==> config.mk <==
export PLATFORM = asap7
export DESIGN_NAME = lut_breadboard_flat
export DESIGN_NICKNAME = d
export VERILOG_FILES = /design/src/rtl/lut_breadboard_pkg.sv /design/src/rtl/lut_breadboard_if.sv /design/src/rtl/lut_breadboard_mem.sv /design/src/rtl/lut_breadboard.sv /design/src/flat_wrapper.sv
export SDC_FILE = /design/constraint.sdc
export NUM_CORES = 1
export LEC_CHECK = 0
export BUFFER_PORTS_ARGS = -buffer_cell BUFx2_ASAP7_75t_R
export CAP_MARGIN = 10
export CORE_ASPECT_RATIO = 1.75
export CORE_MARGIN = 1.2
export CORE_UTILIZATION = 57
export CORNER = BC
export CTS_BUF_LIST = BUFx8_ASAP7_75t_R
export DETAILED_ROUTE_END_ITERATION = 6
export HOLD_SLACK_MARGIN = 10.0
export PLACE_DENSITY = 0.8
export SLEW_MARGIN = 20
export SYNTH_ARGS = -nofsm -noshare
export SYNTH_HDL_FRONTEND = slang
export SYNTH_SLANG_ARGS = --single-unit
==> constraint.sdc <==
# times in ps, capacitances in fF
create_clock -name clk -period 240 [get_ports clk]
set_input_delay 12 -clock clk [delete_from_list [all_inputs] [get_ports clk]]
set_output_delay 12 -clock clk [all_outputs]
set_load 5 [all_outputs]
==> src/rtl/lut_breadboard_pkg.sv <==
// lut_breadboard_pkg: shared state encoding and sizing helper for the LUT breadboard
package lut_breadboard_pkg;
    typedef enum logic [1:0] {IDLE, SWEEP, DONE} state_t;

    function automatic int depth_of(input int n_in);
        return 1 << n_in;
    endfunction
endpackage

==> src/rtl/lut_breadboard_if.sv <==
// lut_breadboard_if: config, evaluate, sweep and result channels (out_parity under LUT_BREADBOARD_PARITY_EN)
interface lut_breadboard_if #(parameter int N_IN = 4, parameter int N_OUT = 10);
    logic             cfg_valid;
    logic             cfg_ready;
    logic [N_IN-1:0]  cfg_addr;
    logic [N_OUT-1:0] cfg_data;
    logic             in_valid;
    logic             in_ready;
    logic [N_IN-1:0]  in_data;
    logic             sweep_start;
    logic             sweep_busy;
    logic             sweep_done;
    logic             out_valid;
    logic             out_ready;
    logic [N_IN-1:0]  out_index;
    logic [N_OUT-1:0] out_data;
`ifdef LUT_BREADBOARD_PARITY_EN
    logic             out_parity;
`endif

    modport master (
        output cfg_valid, cfg_addr, cfg_data, in_valid, in_data, sweep_start, out_ready,
        input  cfg_ready, in_ready, sweep_busy, sweep_done, out_valid, out_index, out_data
`ifdef LUT_BREADBOARD_PARITY_EN
        , input out_parity
`endif
    );

    modport slave (
        input  cfg_valid, cfg_addr, cfg_data, in_valid, in_data, sweep_start, out_ready,
        output cfg_ready, in_ready, sweep_busy, sweep_done, out_valid, out_index, out_data
`ifdef LUT_BREADBOARD_PARITY_EN
        , output out_parity
`endif
    );
endinterface

==> src/rtl/lut_breadboard_mem.sv <==
// lut_breadboard_mem: DEPTH x N_OUT flop table, one sync write port, one combinational read port
module lut_breadboard_mem
    import lut_breadboard_pkg::*;
#(
    parameter int N_IN  = 4,
    parameter int N_OUT = 10,
    parameter logic [N_OUT*depth_of(N_IN)-1:0] INIT = '0
) (
    input  logic             clk,
    input  logic             rst_n,
    input  logic             we,
    input  logic [N_IN-1:0]  wr_addr,
    input  logic [N_OUT-1:0] wr_data,
    input  logic [N_IN-1:0]  rd_addr,
    output logic [N_OUT-1:0] rd_data
);
    localparam int DEPTH = depth_of(N_IN);

    logic [N_OUT-1:0] mem [DEPTH];

    // Reset reloads every row from INIT; otherwise at most one row is written per edge.
    always_ff @(posedge clk or negedge rst_n)
        if (!rst_n)
            for (int k = 0; k < DEPTH; k++) mem[k] <= INIT[k*N_OUT +: N_OUT];
        else if (we)
            mem[wr_addr] <= wr_data;

    assign rd_data = mem[rd_addr];
endmodule

==> src/rtl/lut_breadboard.sv <==
// lut_breadboard: programmable truth table with registered evaluate path and hardware sweep
// Optional out_parity output enabled by defining LUT_BREADBOARD_PARITY_EN.
module lut_breadboard
    import lut_breadboard_pkg::*;
#(
    parameter int N_IN  = 4,
    parameter int N_OUT = 10,
    parameter logic [N_OUT*depth_of(N_IN)-1:0] INIT = '0
) (
    input logic          clk,
    input logic          rst_n,
    lut_breadboard_if.slave bus
);
    localparam int DEPTH = depth_of(N_IN);
    localparam logic [N_IN-1:0] LAST = N_IN'(DEPTH - 1);

    state_t           state;
    logic [N_IN-1:0]  cnt;
    logic [N_IN-1:0]  rd_addr;
    logic [N_OUT-1:0] rd_data;
    logic             accept;
    logic             start;
    logic             eval_fire;
    logic             last_beat;
    logic             sweep_load;

    assign accept        = bus.out_valid && bus.out_ready;
    assign start         = state == IDLE && bus.sweep_start && !bus.out_valid;
    assign bus.in_ready  = state == IDLE && !bus.sweep_start && (!bus.out_valid || bus.out_ready);
    assign bus.cfg_ready = state != SWEEP;
    assign eval_fire     = bus.in_valid && bus.in_ready;
    assign last_beat     = accept && bus.out_index == LAST;
    assign sweep_load    = state == SWEEP && accept && !last_beat;
    // One read port serves both paths: the next sweep row, row 0 on sweep entry, else the evaluate address.
    assign rd_addr       = state == SWEEP ? cnt + 1'b1 : (start ? '0 : bus.in_data);

    lut_breadboard_mem #(.N_IN(N_IN), .N_OUT(N_OUT), .INIT(INIT)) u_mem (
        .clk     (clk),
        .rst_n   (rst_n),
        .we      (bus.cfg_valid && bus.cfg_ready),
        .wr_addr (bus.cfg_addr),
        .wr_data (bus.cfg_data),
        .rd_addr (rd_addr),
        .rd_data (rd_data)
    );

    // Sweep sequencer; cnt mirrors the index currently held in the output register.
    always_ff @(posedge clk or negedge rst_n)
        if (!rst_n) begin
            state          <= IDLE;
            cnt            <= '0;
            bus.sweep_busy <= 1'b0;
            bus.sweep_done <= 1'b0;
        end else begin
            case (state)
                IDLE:
                    if (start) begin
                        state          <= SWEEP;
                        cnt            <= '0;
                        bus.sweep_busy <= 1'b1;
                    end
                SWEEP:
                    if (last_beat) begin
                        state          <= DONE;
                        cnt            <= '0;
                        bus.sweep_busy <= 1'b0;
                        bus.sweep_done <= 1'b1;
                    end else if (sweep_load) begin
                        cnt <= cnt + 1'b1;
                    end
                DONE: begin
                    state          <= IDLE;
                    bus.sweep_done <= 1'b0;
                end
                default: state <= IDLE;
            endcase
        end

    // Single-entry output register: load wins over drain so back-to-back beats never bubble.
    always_ff @(posedge clk or negedge rst_n)
        if (!rst_n) begin
            bus.out_valid  <= 1'b0;
            bus.out_index  <= '0;
            bus.out_data   <= '0;
`ifdef LUT_BREADBOARD_PARITY_EN
            bus.out_parity <= 1'b0;
`endif
        end else if (eval_fire || start || sweep_load) begin
            bus.out_valid  <= 1'b1;
            bus.out_index  <= rd_addr;
            bus.out_data   <= rd_data;
`ifdef LUT_BREADBOARD_PARITY_EN
            bus.out_parity <= ^rd_data;
`endif
        end else if (accept) begin
            bus.out_valid  <= 1'b0;
        end
endmodule
==> src/flat_wrapper.sv <==
// flat-port wrapper written by rule: the top's interface ports become plain ports
module lut_breadboard_flat import lut_breadboard_pkg::*;
#(
    parameter int N_IN  = 4,
    parameter int N_OUT = 10,
    parameter logic [N_OUT*depth_of(N_IN)-1:0] INIT = '0
)
  (clk, rst_n, bus_cfg_valid, bus_cfg_addr, bus_cfg_data, bus_in_valid, bus_in_data, bus_sweep_start, bus_out_ready, bus_cfg_ready, bus_in_ready, bus_sweep_busy, bus_sweep_done, bus_out_valid, bus_out_index, bus_out_data);
  lut_breadboard_if #(.N_IN(N_IN), .N_OUT(N_OUT)) bus_i ();
  input logic clk;
  input logic rst_n;
  input wire logic [$bits(bus_i.cfg_valid)-1:0] bus_cfg_valid;
  input wire logic [$bits(bus_i.cfg_addr)-1:0] bus_cfg_addr;
  input wire logic [$bits(bus_i.cfg_data)-1:0] bus_cfg_data;
  input wire logic [$bits(bus_i.in_valid)-1:0] bus_in_valid;
  input wire logic [$bits(bus_i.in_data)-1:0] bus_in_data;
  input wire logic [$bits(bus_i.sweep_start)-1:0] bus_sweep_start;
  input wire logic [$bits(bus_i.out_ready)-1:0] bus_out_ready;
  output wire logic [$bits(bus_i.cfg_ready)-1:0] bus_cfg_ready;
  output wire logic [$bits(bus_i.in_ready)-1:0] bus_in_ready;
  output wire logic [$bits(bus_i.sweep_busy)-1:0] bus_sweep_busy;
  output wire logic [$bits(bus_i.sweep_done)-1:0] bus_sweep_done;
  output wire logic [$bits(bus_i.out_valid)-1:0] bus_out_valid;
  output wire logic [$bits(bus_i.out_index)-1:0] bus_out_index;
  output wire logic [$bits(bus_i.out_data)-1:0] bus_out_data;
  assign bus_i.cfg_valid = bus_cfg_valid;
  assign bus_i.cfg_addr = bus_cfg_addr;
  assign bus_i.cfg_data = bus_cfg_data;
  assign bus_i.in_valid = bus_in_valid;
  assign bus_i.in_data = bus_in_data;
  assign bus_i.sweep_start = bus_sweep_start;
  assign bus_i.out_ready = bus_out_ready;
  assign bus_cfg_ready = bus_i.cfg_ready;
  assign bus_in_ready = bus_i.in_ready;
  assign bus_sweep_busy = bus_i.sweep_busy;
  assign bus_sweep_done = bus_i.sweep_done;
  assign bus_out_valid = bus_i.out_valid;
  assign bus_out_index = bus_i.out_index;
  assign bus_out_data = bus_i.out_data;
  lut_breadboard #(.N_IN(N_IN), .N_OUT(N_OUT), .INIT(INIT)) u_core (.clk(clk), .rst_n(rst_n), .bus(bus_i));
endmodule
== Word level (Yosys, flattened, before mapping) ==
Index checks and enable logic that the tools add are counted.

* Output and inout port bits: 19
* Input port bits: 24
* Flip-flop bits (word level): 183

* Eq/ne operators: 7
* Reductions and logical operators: 25
* Multiplexer cells: 22
* Order comparisons: 3
* Bitwise operators: 2
* $add $sub $neg: 1

{| class="wikitable"
|+ Operators by type and width
! cell !! number
|-
| bitwise mux 160 bit || 1
|-
| binary-select mux 10 bit (select 4 bit) || 1
|-
| demux 10 bit (select 4 bit) || 1
|-
| 2-to-1 mux 10 bit || 3
|-
| 2-to-1 mux 4 bit || 5
|-
| logical AND 1 bit || 11
|-
| greater-or-equal comparator 5 bit, second input constant || 2
|-
| inverter 4 -> 5 bit || 2
|-
| one-hot mux 4 bit (2 select lines) || 1
|-
| inequality test 2 x 1 -> 1 bit, second input constant || 3
|-
| AND reduction 3 bit || 2
|-
| nonzero test 2 bit || 3
|-
| less-than comparator 5 x 1 -> 1 bit, second input constant || 1
|-
| 2-to-1 mux 1 bit || 5
|-
| adder 4 x 1 -> 4 bit, second input constant || 1
|-
| == test 4 bit, second input constant || 1
|-
| 2-to-1 mux 2 bit || 2
|-
| one-hot mux 1 bit (2 select lines) || 2
|-
| one-hot mux 2 bit (2 select lines) || 1
|-
| AND reduction 2 bit || 2
|-
| logical NOT 1 bit || 3
|-
| logical OR 1 bit || 3
|-
| inequality test 3 x 1 -> 1 bit, second input constant || 1
|-
| == test 2 x 1 -> 1 bit, second input constant || 1
|-
| 2 further kinds || 2
|}

== Longest topological paths before layout ==
Gate-level depths: netlist of run 1.

* Word-level depth: 9
* Mapped depth: 9
* Mapped depth without buffers: 8

== Cells and area by module ==
A second synthesis of run 1 with hierarchy kept.

* Cell total of the unflattened synthesis: 978
* Area, all modules: 141.324 µm²

{| class="wikitable"
|+ By module, submodules not included
! module !! cells an instance !! sequential area each (µm²) !! area each (µm²) !! times used
|-
| lut_breadboard_mem || 854 || 60.653 || 123.930 || 1
|-
| lut_breadboard || 124 || 8.719 || 17.394 || 1
|}

== Least setup slack after synthesis of run 1 ==
OpenSTA, ideal clock, no wires.

* Kind: register to register
* Start point: register u_core.state[0]
* End point: register u_core.bus.out_data[0] (netlist name)
* Data arrival time: 218.7 ps
* Buffers on the path: 2
* Cell stages (with the launch flop): 10
* Required time: 225.5 ps
* Slack: 6.7 ps
* Cell sequence: DFFASRHQNx1 > AND2x2 > AO32x1 > OR2x2 > BUFx3 > BUFx2 > AND2x2 > OA33x2 > AOI21x1 > OR3x2

* Word-level cells in the longest chain between the ends: 9
* Elaborated cells between the ends (all ways): 17

{| class="wikitable"
|+ Ends and longest elaborated chain
! what !! RTL line !! text
|-
| start, declared || lut_breadboard.sv:17 || <nowiki>state_t state;</nowiki>
|-
| start signal, assigned || lut_breadboard.sv:50 || <nowiki>state <= IDLE;</nowiki>
|-
| start signal, assigned || lut_breadboard.sv:58 || <nowiki>state <= SWEEP;</nowiki>
|-
| start signal, assigned || lut_breadboard.sv:64 || <nowiki>state <= DONE;</nowiki>
|-
| logical NOT 2 bit || lut_breadboard.sv:28, lut_breadboard.sv:29 ||
|-
| logical AND 1 bit (2 in series) || lut_breadboard.sv:28 || <nowiki>assign start = state == IDLE && bus.sweep_start && !bus.out_valid;</nowiki>
|-
| 2-to-1 mux 4 bit (2 in series) || lut_breadboard.sv:35 || <nowiki>assign rd_addr = state == SWEEP ? cnt + 1'b1 : (start ? '0 : bus.in_data);</nowiki>
|-
| inverter 4 -> 5 bit (not written as such) || lut_breadboard_mem.sv:28 || <nowiki>assign rd_data = mem[rd_addr];</nowiki>
|-
| binary-select mux 10 bit (select 4 bit) || lut_breadboard_mem.sv:28 ||
|-
| 2-to-1 mux 10 bit (not written as such) (2 in series) || lut_breadboard_mem.sv:28 ||
|}

Parallel ways exist; a longest one is shown, timed or not. The select of a mux whose other input is x is not followed.
A chain may end at the register's enable or synchronous reset.

== Worst setup path after layout of run 1 ==
* Start point: register u_core.state[0]
* End point: register u_core.bus.out_data[9] (netlist name)

* Word-level cells in the longest chain between the ends: 9
* Elaborated cells between the ends (all ways): 17

{| class="wikitable"
|+ Ends and longest elaborated chain
! what !! RTL line
|-
| logical NOT 2 bit || lut_breadboard.sv:28, lut_breadboard.sv:29
|-
| logical AND 1 bit (2 in series) || lut_breadboard.sv:28
|-
| 2-to-1 mux 4 bit (2 in series) || lut_breadboard.sv:35
|-
| inverter 4 -> 5 bit (not written as such) || lut_breadboard_mem.sv:28
|-
| binary-select mux 10 bit (select 4 bit) || lut_breadboard_mem.sv:28
|-
| 2-to-1 mux 10 bit (not written as such) (2 in series) || lut_breadboard_mem.sv:28
|}

Parallel ways exist; a longest one is shown, timed or not. The select of a mux whose other input is x is not followed.

==> results of run 1 <==
[metal layers]
metal	GRT usage (%)	wire, um	up-vias	part of all wire [%]
M1	-	-	3455	-
M2	25.76	898	5248	30
M3	25.86	1667	691	55
M4	2.843	397	44	13
M5	2.513	58	0	1.9
M6	0	0	0	0
M7	0	0	-	0
[area by class of cell]
type | instances | share of cell area (%)
tie | 183 | 4.981
tap | 150 | 2.722
sequential | 183 | 43.17
clock buffer | 18 | 1.960
multi-input combinational | 648 | 37.88
inverter | 27 | 0.7622
clock inverter | 14 | 0.7531
timing repair buffer | 133 | 7.767
[power by group]
group          leakage [nW]  switching (mW)  internal, mW
logic                  58.6            1.50          1.94
clock network          3.40           0.415         0.365
registers              22.3           0.418          2.07
total                  84.2            2.34          4.37
[registers in the layout, indices dropped and copies added (netlist names)]
register / cells
u_core.bus.out_data: 10
u_core.bus.out_index: 4
u_core.state: 2
u_core.u_mem.mem: 160
u_core.bus.out_valid: 1
u_core.bus.sweep_done: 1
u_core.cnt: 4
u_core.bus.sweep_busy: 1
[worst min-delay path: stages]
cell	delay, ps
BUFx2_ASAP7_75t_R	10
BUFx2_ASAP7_75t_R	11
BUFx2_ASAP7_75t_R	11
BUFx4_ASAP7_75t_R	20
BUFx6f_ASAP7_75t_R	22
[stage by stage]
step / cell area, sq um / cells / worst slack [ps] / utilization (%)
final: 160.7 / 1356 / 1.421 / 68.03
after global placement: 153.4 / 1290 / 7.304 / 64.94
after detailed placement: 153.4 / 1290 / 5.656 / 64.94
after floorplan: 145.1 / 1113 / 6.719 / -
after CTS: 160.0 / 1353 / 0.5358 / 67.74
after global routing: 160.7 / 1356 / -1.334 / 68.03
[cell usage after synthesis]
master and instances:
OR3x2_ASAP7_75t_R 11, XOR2x2_ASAP7_75t_R 2, TIEHIx1_ASAP7_75t_R 1, DFFASRHQNx1_ASAP7_75t_R 183, OA211x2_ASAP7_75t_R 1, AO21x1_ASAP7_75t_R 164, OR4x1_ASAP7_75t_R 2, OA21x2_ASAP7_75t_R 7
AO32x2_ASAP7_75t_R 1, BUFx3_ASAP7_75t_R 16, AO32x1_ASAP7_75t_R 3, OR2x6_ASAP7_75t_R 1, NAND2x2_ASAP7_75t_R 1, NOR2x2_ASAP7_75t_R 1, AND3x1_ASAP7_75t_R 8, NOR2x1_ASAP7_75t_R 164
AO21x2_ASAP7_75t_R 1, AND3x2_ASAP7_75t_R 1, AND4x1_ASAP7_75t_R 4, AOI21x1_ASAP7_75t_R 21, OAI21x1_ASAP7_75t_R 6, OR3x1_ASAP7_75t_R 5, INVx1_ASAP7_75t_R 24, AND2x2_ASAP7_75t_R 189
OA33x2_ASAP7_75t_R 40, INVx2_ASAP7_75t_R 3, BUFx6f_ASAP7_75t_R 3, BUFx2_ASAP7_75t_R 51, NAND2x1_ASAP7_75t_R 10, BUFx4f_ASAP7_75t_R 2, OR2x2_ASAP7_75t_R 5
[cells by family (layout without fill, tap and decap cells)]
family	Yosys count	in the layout	share of synthesized area, %
AND/OR/NAND/NOR	402	402	25.99
XOR/XNOR	2	2	0.2339
buffers and inverters	99	192	5.114
flip-flops	183	183	50.59
other	1	183	0.03190
AO/OA/AOI/OAI	244	244	18.04
[worst paths after layout]
path,from,cells after the start,end
worst max-delay path,u_core.state[0],8,u_core.bus.out_data[9]
worst min-delay path,rst_n,5,u_core.u_mem.mem[16]
worst max register to register,u_core.state[0],8,u_core.bus.out_data[9]
worst min register to register,u_core.bus.sweep_busy,1,u_core.bus.sweep_busy
max in group asynchronous,rst_n,5,u_core.u_mem.mem[112]
min in group clk,bus_in_data[1],4,u_core.bus.out_index[1]
[placed cells by master (no fill, tap or decap), types with 2 or more instances in the layout]
cell type / instances
OR3x2_ASAP7_75t_R: 11
TIEHIx1_ASAP7_75t_R: 183
OA33x2_ASAP7_75t_R: 40
OR4x1_ASAP7_75t_R: 2
OR3x1_ASAP7_75t_R: 5
OR2x6_ASAP7_75t_R: 3
BUFx2_ASAP7_75t_R: 73
INVx4_ASAP7_75t_R: 2
AND3x1_ASAP7_75t_R: 8
INVx5_ASAP7_75t_R: 2
BUFx8_ASAP7_75t_R: 18
AO32x1_ASAP7_75t_R: 3
AO21x1_ASAP7_75t_R: 164
BUFx3_ASAP7_75t_R: 28
BUFx6f_ASAP7_75t_R: 29
XOR2x2_ASAP7_75t_R: 2
NAND2x1_ASAP7_75t_R: 10
OA21x2_ASAP7_75t_R: 7
AND4x1_ASAP7_75t_R: 4
OR2x2_ASAP7_75t_R: 3
OAI21x1_ASAP7_75t_R: 6
NOR2x1_ASAP7_75t_R: 164
AOI21x1_ASAP7_75t_R: 21
INVx2_ASAP7_75t_R: 11
DFFASRHQNx1_ASAP7_75t_R: 183
INVx1_ASAP7_75t_R: 25
AND2x2_ASAP7_75t_R: 189
[timing repair]
action                                  CTS  global route
setup buffers                             0             1
hold buffers                             31             1
resized for setup                         0             9
hold endpoints to repair                208             5
endpoints found under the setup margin    0             9
==> PnR_summary.wiki, run 1 <==
{| class="wikitable"
! Metric !! Value
|-
| Tightest Hold Check Type || in -> async
|-
| Clock slew at reported path FFs || 14 ps
|-
| Area of the mapped netlist || 137.1 sq um
|-
| Worst path max stage delay || 53 ps
|-
| DRC violations left || 0
|-
| Total power density per cell area || 41,760 nW/um^2
|-
| Crit path max-delay cell type || DFFASRHQNx1_ASAP7_75t_R
|-
| Number of hold violations in the final report || 0
|-
| Starting density of the core || 58.06%
|-
| Global-route wire length before repair || 4716 um
|-
| Worst-case register-to-register setup slack || 1 ps
|-
| Critical path class || reg -> reg
|-
| Vias per Instance || 6.960
|-
| Via count of the first global-routing pass || 8,804
|-
| TritonCTS Buffers || 17
|-
| Overall overflow remaining after global route || 0
|-
| Maximum number of buffers from clock root to sink || 2
|-
| Cell types with the largest area share after synthesis || DFFASRHQNx1_ASAP7_75t_R, AND2x2_ASAP7_75t_R, AO21x1_ASAP7_75t_R, NOR2x1_ASAP7_75t_R, OA33x2_ASAP7_75t_R
|-
| Most Frequent Cell on Critical Path || AND2x2_ASAP7_75t_R
|-
| CTS Root Buffer Type || BUFx8_ASAP7_75t_R
|-
| I/O pin count || 43
|-
| Total via count after detailed routing || 9,438
|-
| Ratio of cells with drive above 1 in the final layout || 35.49%
|-
| CP bufs+invs || 1
|-
| Overall Power || 6.709 mW
|-
| Htree depth || 4
|-
| Outcome || complete, no violations
|-
| Synthesis warning total || 1
|-
| Family of cells with the greatest summed delay on the critical path || simple AND/OR/NAND/NOR gates
|-
| Clock latency at the later pin of the worst-skew pair || 51 ps
|-
| Maxcap violations || 0
|-
| Signal arrival time at the worst endpoint || 274 ps
|-
| Height of the die || 22.92 um
|-
| Antenna fix cells || 0
|-
| Most area-hungry cell type in the Yosys netlist || DFFASRHQNx1_ASAP7_75t_R
|-
| Biggest fanout along the worst timing path || 28
|-
| Actual transition at the worst max-transition pin || 153.5 ps
|-
| Register area share after synthesis || 50.59%
|-
| Final routed wirelength across all metal layers || 3021 um
|-
| First DRT Iteration DRCs || 258
|-
| GRT Util Overall || 11.72%
|-
| Crit. End Element || register
|-
| Required time of the critical path || 275 ps
|-
| Footprint of the multi-input gates || 60.87 sq um
|-
| Post-synth top area share || 50.59%
|-
| Number of standard cells after synthesis || 931
|-
| Width of the die || 14.12 um
|-
| Accumulated negative setup slack || 0 ps
|-
| Sinks on the clock net || 183
|-
| CTS tree || done
|-
| Worst ir drop on vdd || 12.44 mV
|-
| Count of state elements after synthesis || 183
|-
| Wire length per cell after detailed routing || 2.228 um
|-
| Mean instance size in the synthesized netlist || 0.1473 sq um
|-
| Core footprint || 236.2 sq um
|-
| Port-buffer cells || 42
|-
| Post-detail-place hpwl || 2052 um
|-
| Register area || 69.37 sq um
|-
| 1st-pass router iterations || 6
|-
| Normalized max-slew margin || 52.04%
|-
| ANT nets after route || 0
|-
| Global placement routability congestion || 0.5713
|-
| Worst hold slack || 11.68 ps
|-
| Fmax || 4.191 GHz
|-
| Distinct cell type count after synthesis || 31
|-
| Period utilization || 99.41%
|-
| Category of the worst setup path launch point || register
|-
| Final critical path time including I/O delays and setup || 238.6 ps
|-
| Pin count of the biggest net entering global routing || 70
|-
| Row count || 75
|-
| Setup clock skew after layout || 4.940 ps
|-
| Die Outline Area || 323.7 sq um
|-
| Final nets || 1,217
|-
| Series of cell instances along the critical path || AND2x2 > AO32x1 > NOR2x1 > BUFx6f > AND2x2 > OA33x2 > AOI21x1 > OR3x2
|-
| RSZ-0062 raised after global routing || true
|-
| Filler cell count in the final layout || 1,297
|-
| Total setup violations reported at the end of the flow || 0
|-
| Static Leakage || 84.22 nW
|-
| Max Slew Vio Count || 0
|-
| Area delta synth->final || 17.18%
|}
No activity file was read; power rests on OpenSTA's default activity.
==> run 2, diff against run 1 <==
--- a/config.mk
+++ b/config.mk
@@ -14,8 +14,10 @@
 export CTS_BUF_LIST = BUFx8_ASAP7_75t_R
 export DETAILED_ROUTE_END_ITERATION = 6
 export HOLD_SLACK_MARGIN = 10.0
-export PLACE_DENSITY = 0.8
+export PLACE_DENSITY = 0.79
 export SLEW_MARGIN = 20
 export SYNTH_ARGS = -nofsm -noshare
 export SYNTH_HDL_FRONTEND = slang
+export SYNTH_HIERARCHICAL = 1
+export SYNTH_MINIMUM_KEEP_SIZE = 0
 export SYNTH_SLANG_ARGS = --single-unit
==> PnR_summary.wiki, run 2 <==
{| class="wikitable"
! Metric !! Value
|-
| Filler cell count in the final layout || 1,272 (-1.9%)
|-
| Combinational fraction of design power || 57.4% (+6.0 points)
|-
| Cell types with the largest area share after synthesis || DFFASRHQNx1_ASAP7_75t_R, NAND2x1_ASAP7_75t_R, OA21x2_ASAP7_75t_R, OA211x2_ASAP7_75t_R, INVx1_ASAP7_75t_R
|-
| Signal arrival time at the worst endpoint || 301 ps (+27 ps)
|-
| Via count of the first global-routing pass || 8,978 (+2.0%)
|-
| Overall overflow remaining after global route || 0 (unchanged)
|-
| Antenna fix cells || 0 (unchanged)
|-
| RSZ-0062 raised after global routing || true
|-
| Synth async-reset ratio || 100.0% (unchanged)
|-
| Total setup violations reported at the end of the flow || 10 (+10)
|-
| Top_reg_cell synth || DFFASRHQNx1_ASAP7_75t_R
|-
| Most area-hungry cell type in the Yosys netlist || DFFASRHQNx1_ASAP7_75t_R
|-
| Setup slack at placement || -15.22 ps (-20.87 ps)
|-
| Number of standard cells after synthesis || 978 (+5.0%)
|-
| Final routed wirelength across all metal layers || 2972 um (-1.6%)
|-
| Launching point of the worst reg2reg path || u_core/state[0]
|-
| Post-detail-place hpwl || 1948 um (-5.0%)
|-
| Max FFs per register || 160 (unchanged)
|-
| Most common cell in the netlist || NAND2x1_ASAP7_75t_R
|-
| Area after detailed placement || 157.0 sq um (+2.4%)
|-
| Synthesis warning total || 34 (+33)
|-
| Largest registers in the final layout || u_core/u_mem/mem: 160 flops, u_core/bus.out_data: 10 flops
|-
| Internal power summed over all cells || 4.684 mW (+7.1%)
|-
| Maximum number of buffers from clock root to sink || 2 (unchanged)
|-
| I/O pin count || 43 (unchanged)
|-
| Starting density of the core || 58.24% (+0.18 points)
|-
| Worst hold slack || 14.53 ps (+2.853 ps)
|-
| First DRT Iteration DRCs || 176 (-32%)
|-
| Total via count after detailed routing || 10,030 (+6.3%)
|-
| Smallest setup slack after layout || -17.32 ps (-18.74 ps)
|-
| Worst-case register-to-register setup slack || -17 ps (-19 ps)
|-
| Wire length per cell after detailed routing || 2.086 um (-6.4%)
|-
| CTS tree || done
|-
| Height of the die || 23.23 um (+1.4%)
|-
| Register area share after synthesis || 49.09% (-1.5 points)
|-
| Worst ir drop on vdd || 15.07 mV (+21%)
|-
| Post-synth top area share || 49.09% (-1.5 points)
|-
| Vias per Instance || 7.037 (+1.1%)
|-
| Most frequent cells in the layout || NAND2x1_ASAP7_75t_R, DFFASRHQNx1_ASAP7_75t_R, TIEHIx1_ASAP7_75t_R
|-
| Sequential cell fraction of total power || 32.2% (-4.8 points)
|-
| Width of the die || 14.30 um (+1.3%)
|-
| Number of cells on the worst hold path || 4
|-
| GRT Util Overall || 11.03% (-0.69 points)
|-
| Register area || 69.37 sq um (unchanged)
|-
| Routed wire length on M4 || 290 um (-27%)
|-
| Max Slew Vio Count || 0 (unchanged)
|-
| Area of the mapped netlist || 141.3 sq um (+3.1%)
|-
| Distinct cell type count after synthesis || 31 (unchanged)
|-
| Actual transition at the worst max-transition pin || 94.33 ps (-59.15 ps)
|-
| Critical path class || reg -> reg
|-
| Total M3 wirelength after detailed routing || 1624 um (-2.6%)
|-
| Category of the worst setup path launch point || register
|-
| Global-route wire length before repair || 4681 um (-0.74%)
|-
| Final cell area excluding filler cells || 167.5 sq um (+4.3%)
|-
| Ratio of cells with drive above 1 in the final layout || 36.14% (+0.65 points)
|-
| Outcome || finished with violations
|-
| Pin count of the biggest net entering global routing || 50 (-29%)
|-
| Clock latency at the later pin of the worst-skew pair || 50 ps (about the same)
|-
| Mean instance size in the synthesized netlist || 0.1445 sq um (-1.9%)
|-
| TritonCTS Buffers || 17 (unchanged)
|-
| Setup clock skew after layout || 3.596 ps (-1.344 ps)
|-
| Leading cell types by count after synthesis || NAND2x1_ASAP7_75t_R, DFFASRHQNx1_ASAP7_75t_R, OA21x2_ASAP7_75t_R
|-
| Final nets || 1,286 (+5.7%)
|-
| Die Outline Area || 332.2 sq um (+2.6%)
|-
| Net Switching || 2.591 mW (+11%)
|-
| Count of state elements after synthesis || 183 (unchanged)
|-
| Sinks on the clock net || 183 (unchanged)
|-
| Htree depth || 4 (unchanged)
|-
| Footprint of the multi-input gates || 59.44 sq um (-2.3%)
|-
| Register-to-Register Path Depth || 11 (+3)
|-
| Static Leakage || 97.69 nW (+16%)
|-
| Maxcap violations || 0 (unchanged)
|-
| Violations in the final reports || negative setup slack
|-
| CTS Root Buffer Type || BUFx8_ASAP7_75t_R
|-
| Switching Fraction || 35.61% (+0.78 points)
|-
| Global placement routability congestion || 0.5612 (-1.8%)
|-
| M2 WL || 1029 um (+15%)
|-
| DRC violations left || 0 (unchanged)
|-
| Hold EP || u_core/bus.out_index[2]
|-
| Capture point of the worst reg-to-reg path || u_core/bus.out_data[1]
|-
| ANT nets after route || 0 (unchanged)
|-
| Period utilization || 107.2% (+7.8 points)
|-
| Accumulated negative setup slack || -157.6 ps (-157.6 ps)
|-
| Row count || 76 (+1.3%)
|-
| Number of hold violations in the final report || 0 (unchanged)
|-
| Total power density per cell area || 43,420 nW/um^2 (+4.0%)
|-
| Part of the power in the clock network || 10.4% (-1.2 points)
|-
| Port-buffer cells || 42 (unchanged)
|-
| Biggest fanout along the worst timing path || 6 (-79%)
|-
| Required time of the critical path || 284 ps (+8 ps)
|-
| Crit. End Element || register
|-
| Clock slew at reported path FFs || 13 ps (about the same)
|-
| Core footprint || 242.7 sq um (+2.7%)
|-
| Hold path startpoint || bus_in_data[2]
|-
| Top register by number of flip-flops || u_core/u_mem/mem
|-
| Final critical path time including I/O delays and setup || 257.3 ps (+18.74 ps)
|-
| Tightest Hold Check Type || in -> reg
|-
| Fmax || 3.886 GHz (-7.3%)
|-
| Area delta synth->final || 18.55%
|-
| Most common cell after layout, fill and taps aside || NAND2x1_ASAP7_75t_R
|-
| 1st-pass router iterations || 6 (unchanged)
|-
| Normalized max-slew margin || 70.52% (+18 points)
|}
-- run 2: what timing repair did --
action                                  4_1_cts  5_1_grt
hold buffers                                 35        0
gates cloned                                 15        2
hold endpoints to repair                    240        0
setup buffers                                 5        0
resized for setup                            42        5
endpoints found under the setup margin       10       45
pin swaps                                    12       10
-- run 2: cell families after synthesis --
group                  Yosys count  share of synthesized area (%)
XOR/XNOR                         2                         0.2270
AND/OR/NAND/NOR                304                          19.49
other                            2                        0.06190
buffers and inverters          194                          8.883
flip-flops                     183                          49.09
AO/OA/AOI/OAI                  293                          22.25
-- run 2: stage by stage --
stage          power (mW)  instances  utilization [%]
2_1_floorplan       5.623       1159                -
3_3_place_gp        5.870       1338            64.71
3_5_place_dp        5.895       1338            64.71
4_1_cts             7.243       1423            68.90
5_1_grt             7.467       1425            69.04
6_report            7.275       1425            69.04
-- run 2: area by class of cell --
class / instances / area share, %
Sequential cell: 183 / 41.41
Tie cell: 183 / 4.778
Tap cell: 152 / 2.646
Timing Repair Buffer: 165 / 10.35
Multi-Input combinational cell: 599 / 35.48
Clock buffer: 19 / 1.984
Inverter: 113 / 3.020
Clock inverter: 11 / 0.3394
-- run 2: worst max-delay path by stage --
stage                          startpoint                      to  slack (ps)
after floorplan           u_core/state[0]  u_core/bus.out_data[0]         -10
after global placement    u_core/state[0]  u_core/bus.out_data[4]         -13
after detailed placement  u_core/state[0]  u_core/bus.out_data[9]         -15
after CTS                 u_core/state[0]  u_core/bus.out_data[1]         -13
after global routing        u_core/cnt[1]  u_core/bus.out_data[3]         -23
final                     u_core/state[0]  u_core/bus.out_data[1]         -17
-- run 2: critical path, cell delays in order, from the launching register on --
cell and delay [ps]:
DFFASRHQNx1_ASAP7_75t_R 48, INVx3_ASAP7_75t_R 7, AO21x1_ASAP7_75t_R 19, NAND2x1_ASAP7_75t_R 14, AO21x2_ASAP7_75t_R 29, BUFx6f_ASAP7_75t_R 21, BUFx12f_ASAP7_75t_R 16, NAND2x1_ASAP7_75t_R 6
OA211x2_ASAP7_75t_R 25, OA33x2_ASAP7_75t_R 31, AND2x4_ASAP7_75t_R 15, AO21x2_ASAP7_75t_R 16
-- run 2: power by group through the flow --
stage,Sequential (mW),Combinational (mW),Clock (mW)
2_1_floorplan,2.32,3.30,0
3_3_place_gp,2.37,3.50,0
3_5_place_dp,2.36,3.53,0
4_1_cts,2.34,4.14,0.759
5_1_grt,2.37,4.30,0.792
6_report,2.35,4.17,0.756
-- run 2: metal layers --
metal	part of all wire (%)	GRT usage [%]
M6	0	0
M2	35	24.38
M5	0.94	1.841
M7	0	0
M3	55	24.62
M4	9.8	2.650
==> run 3, diff against run 2 <==
--- a/config.mk
+++ b/config.mk
@@ -15,6 +15,7 @@
 export DETAILED_ROUTE_END_ITERATION = 6
 export HOLD_SLACK_MARGIN = 10.0
 export PLACE_DENSITY = 0.79
+export RECOVER_POWER = 25
 export SLEW_MARGIN = 20
 export SYNTH_ARGS = -nofsm -noshare
 export SYNTH_HDL_FRONTEND = slang
==> PnR_summary.wiki, run 3 (synthesis results as in run 2) <==
{| class="wikitable"
! Metric !! Value
|-
| Crit path max-delay cell type || DFFASRHQNx1_ASAP7_75t_R
|-
| Worst hold slack || 14.40 ps (-0.1339 ps)
|-
| CTS tree || done
|-
| Height of the die || 23.23 um (unchanged)
|-
| Required time of the critical path || 285 ps (+2 ps)
|-
| M2 global-route usage || 24.38% (unchanged)
|-
| Series of cell instances along the critical path || INVx3 > AO21x1 > NAND2x1 > AO21x2 > BUFx12f > BUFx12f > NAND2x1 > OA211x2 > OA33x2 > AND2x4 > AO21x2
|-
| M2 WL || 1038 um (+0.87%)
|-
| Global placement routability congestion || 0.5612 (unchanged)
|-
| Clock slew at reported path FFs || 13 ps (about the same)
|-
| CTS Root Buffer Type || BUFx8_ASAP7_75t_R
|-
| DRC violations left || 0 (unchanged)
|-
| First DRT Iteration DRCs || 189 (+7.4%)
|-
| Htree depth || 4 (unchanged)
|-
| ANT nets after route || 0 (unchanged)
|-
| Worst-case register-to-register setup slack || -17 ps (about the same)
|-
| Critical path class || reg -> reg
|-
| M3 usage in global routing || 24.62% (unchanged)
|-
| Total power density per cell area || 43,470 nW/um^2 (+0.11%)
|-
| Final nets || 1,286 (unchanged)
|-
| Most frequent cells in the layout || NAND2x1_ASAP7_75t_R, DFFASRHQNx1_ASAP7_75t_R, TIEHIx1_ASAP7_75t_R
|-
| Accumulated negative setup slack || -151.0 ps (+6.635 ps)
|-
| Wire length per cell after detailed routing || 2.087 um (about the same)
|-
| Normalized max-slew margin || 43.97% (-27 points)
|-
| Area delta synth->final || 18.35%
|-
| Vias per Instance || 7.006 (-0.44%)
|-
| Smallest setup slack after layout || -16.97 ps (+0.3500 ps)
|-
| Worst path max stage delay || 48 ps (about the same)
|-
| Final critical path time including I/O delays and setup || 257.0 ps (-0.3500 ps)
|-
| Worst Setup SP || u_core/state[0]
|-
| Overall overflow remaining after global route || 0 (unchanged)
|-
| Clock latency at the later pin of the worst-skew pair || 50 ps (about the same)
|-
| Period utilization || 107.1% (-0.15 points)
|-
| 1st-pass router iterations || 4 (-2)
|-
| Capture point of the worst reg-to-reg path || u_core/bus.out_data[3]
|-
| GRT Util Overall || 11.03% (unchanged)
|-
| Total setup violations reported at the end of the flow || 10 (unchanged)
|-
| Critical Path Sink || u_core/bus.out_data[3]
|-
| Ratio of cells with drive above 1 in the final layout || 36.14% (unchanged)
|-
| Register area || 69.37 sq um (unchanged)
|-
| Maximum number of buffers from clock root to sink || 2 (unchanged)
|-
| Top register by number of flip-flops || u_core/u_mem/mem
|-
| Sinks on the clock net || 183 (unchanged)
|-
| Footprint of the multi-input gates || 59.44 sq um (unchanged)
|-
| Die Outline Area || 332.2 sq um (unchanged)
|-
| I/O pin count || 43 (unchanged)
|-
| TritonCTS Buffers || 17 (unchanged)
|-
| Via count of the first global-routing pass || 8,978 (unchanged)
|-
| Core footprint || 242.7 sq um (unchanged)
|-
| Worst ir drop on vdd || 14.98 mV (-0.61%)
|-
| Violations in the final reports || negative setup slack
|-
| Register-to-Register Path Depth || 11 (unchanged)
|-
| Core occupancy in the finished layout || 68.93% (-0.11 points)
|-
| GR M4 Demand/Resource || 2.650% (unchanged)
|-
| Category of the worst setup path launch point || register
|-
| Routed wire length on M4 || 280 um (-3.4%)
|-
| Starting density of the core || 58.24% (unchanged)
|-
| Port-buffer cells || 42 (unchanged)
|-
| Signal arrival time at the worst endpoint || 302 ps (about the same)
|-
| Launching point of the worst reg2reg path || u_core/state[0]
|-
| Largest registers in the final layout || u_core/u_mem/mem: 160 flops, u_core/bus.out_data: 10 flops
|-
| Outcome || finished with violations
|-
| Post-detail-place hpwl || 1948 um (unchanged)
|-
| GRT Max-Usage Layer || M3
|-
| Fmax || 3.892 GHz (+0.14%)
|-
| Total via count after detailed routing || 9,984 (-0.44%)
|-
| Global-route wire length before repair || 4681 um (unchanged)
|-
| Most common cell after layout, fill and taps aside || NAND2x1_ASAP7_75t_R
|-
| Filler cell count in the final layout || 1,277 (+0.39%)
|-
| Setup clock skew after layout || 3.864 ps (+0.2679 ps)
|-
| Row count || 76 (unchanged)
|-
| Area after detailed placement || 157.0 sq um (unchanged)
|-
| Number of hold violations in the final report || 0 (unchanged)
|-
| Final cell area excluding filler cells || 167.3 sq um (-0.17%)
|-
| Width of the die || 14.30 um (unchanged)
|-
| Static Leakage || 97.35 nW (-0.34%)
|-
| Total M3 wirelength after detailed routing || 1627 um (+0.18%)
|-
| Biggest fanout along the worst timing path || 7 (+1)
|-
| Tightest Hold Check Type || in -> reg
|-
| RSZ-0062 raised after global routing || true
|-
| Antenna fix cells || 0 (unchanged)
|-
| Crit. End Element || register
|-
| Actual transition at the worst max-transition pin || 179.3 ps (+84.98 ps)
|-
| Maxcap violations || 0 (unchanged)
|-
| Max FFs per register || 160 (unchanged)
|-
| Final routed wirelength across all metal layers || 2974 um (about the same)
|-
| Max Slew Vio Count || 0 (unchanged)
|-
| Pin count of the biggest net entering global routing || 50 (unchanged)
|}
[run 3: critical path, delay by kind of cell, from the launching register on]
kind	cells	cell delay [ps]
buffers and inverters	3	41
AOI/OAI and AO/OA	5	119
and+or+nand+nor	3	35
DFF	1	48
[run 3: area by class of cell]
class,instances,area share [%]
sequential,183,41.47
tie,183,4.786
tap,152,2.650
multi-input combinational,599,35.54
clock buffer,19,1.987
clock inverter,11,0.3400
timing repair buffer,165,10.20
inverter,113,3.025
[run 3: worst min-delay path by stage]
stage / cells past startpoint / end / slack [ps] / start
2_1_floorplan: 0 / u_core/bus.out_data[0] / -5 / rst_n
3_5_place_dp: 1 / u_core/u_mem/mem[123] / 22 / rst_n
3_3_place_gp: 1 / u_core/u_mem/mem[123] / 22 / rst_n
4_1_cts: 4 / u_core/bus.out_index[2] / 12 / bus_in_data[2]
5_1_grt: 4 / u_core/bus.out_index[2] / 11 / bus_in_data[2]
6_report: 4 / u_core/bus.out_index[2] / 14 / bus_in_data[2]
[run 3: per-stage QoR]
| stage | std cells | worst slack [ps] | total power, mW |
|---|---|---|---|
| after detailed placement | 1338 | -15.22 | 5.895 |
| after global routing | 1425 | -22.51 | 7.466 |
| after CTS | 1423 | -13.27 | 7.243 |
| final | 1425 | -16.97 | 7.272 |
| after global placement | 1338 | -13.04 | 5.870 |
| after floorplan | 1159 | -9.528 | 5.623 |
[run 3: power breakdown]
part | switching, mW | internal, mW | leakage (nW)
clock | 0.387 | 0.370 | 3.17
combinational | 1.79 | 2.38 | 70.9
sequential | 0.412 | 1.94 | 23.2
[run 3: what timing repair did]
item / in CTS / in global routing
endpoints found under the hold margin: 240 / 0
gates resized for setup: 42 / 5
pin swaps: 12 / 10
cloned: 15 / 2
hold buffers: 35 / 0
setup buffers: 5 / 0
endpoints found under the setup margin: 10 / 45
[run 3: metal layers]
metal  share of wire, %  vias up
M7                    0        -
M6                    0        0
M5                 0.94        0
M4                  9.4       22
M3                   55      652
M2                   35     5686
M1                    -     3624
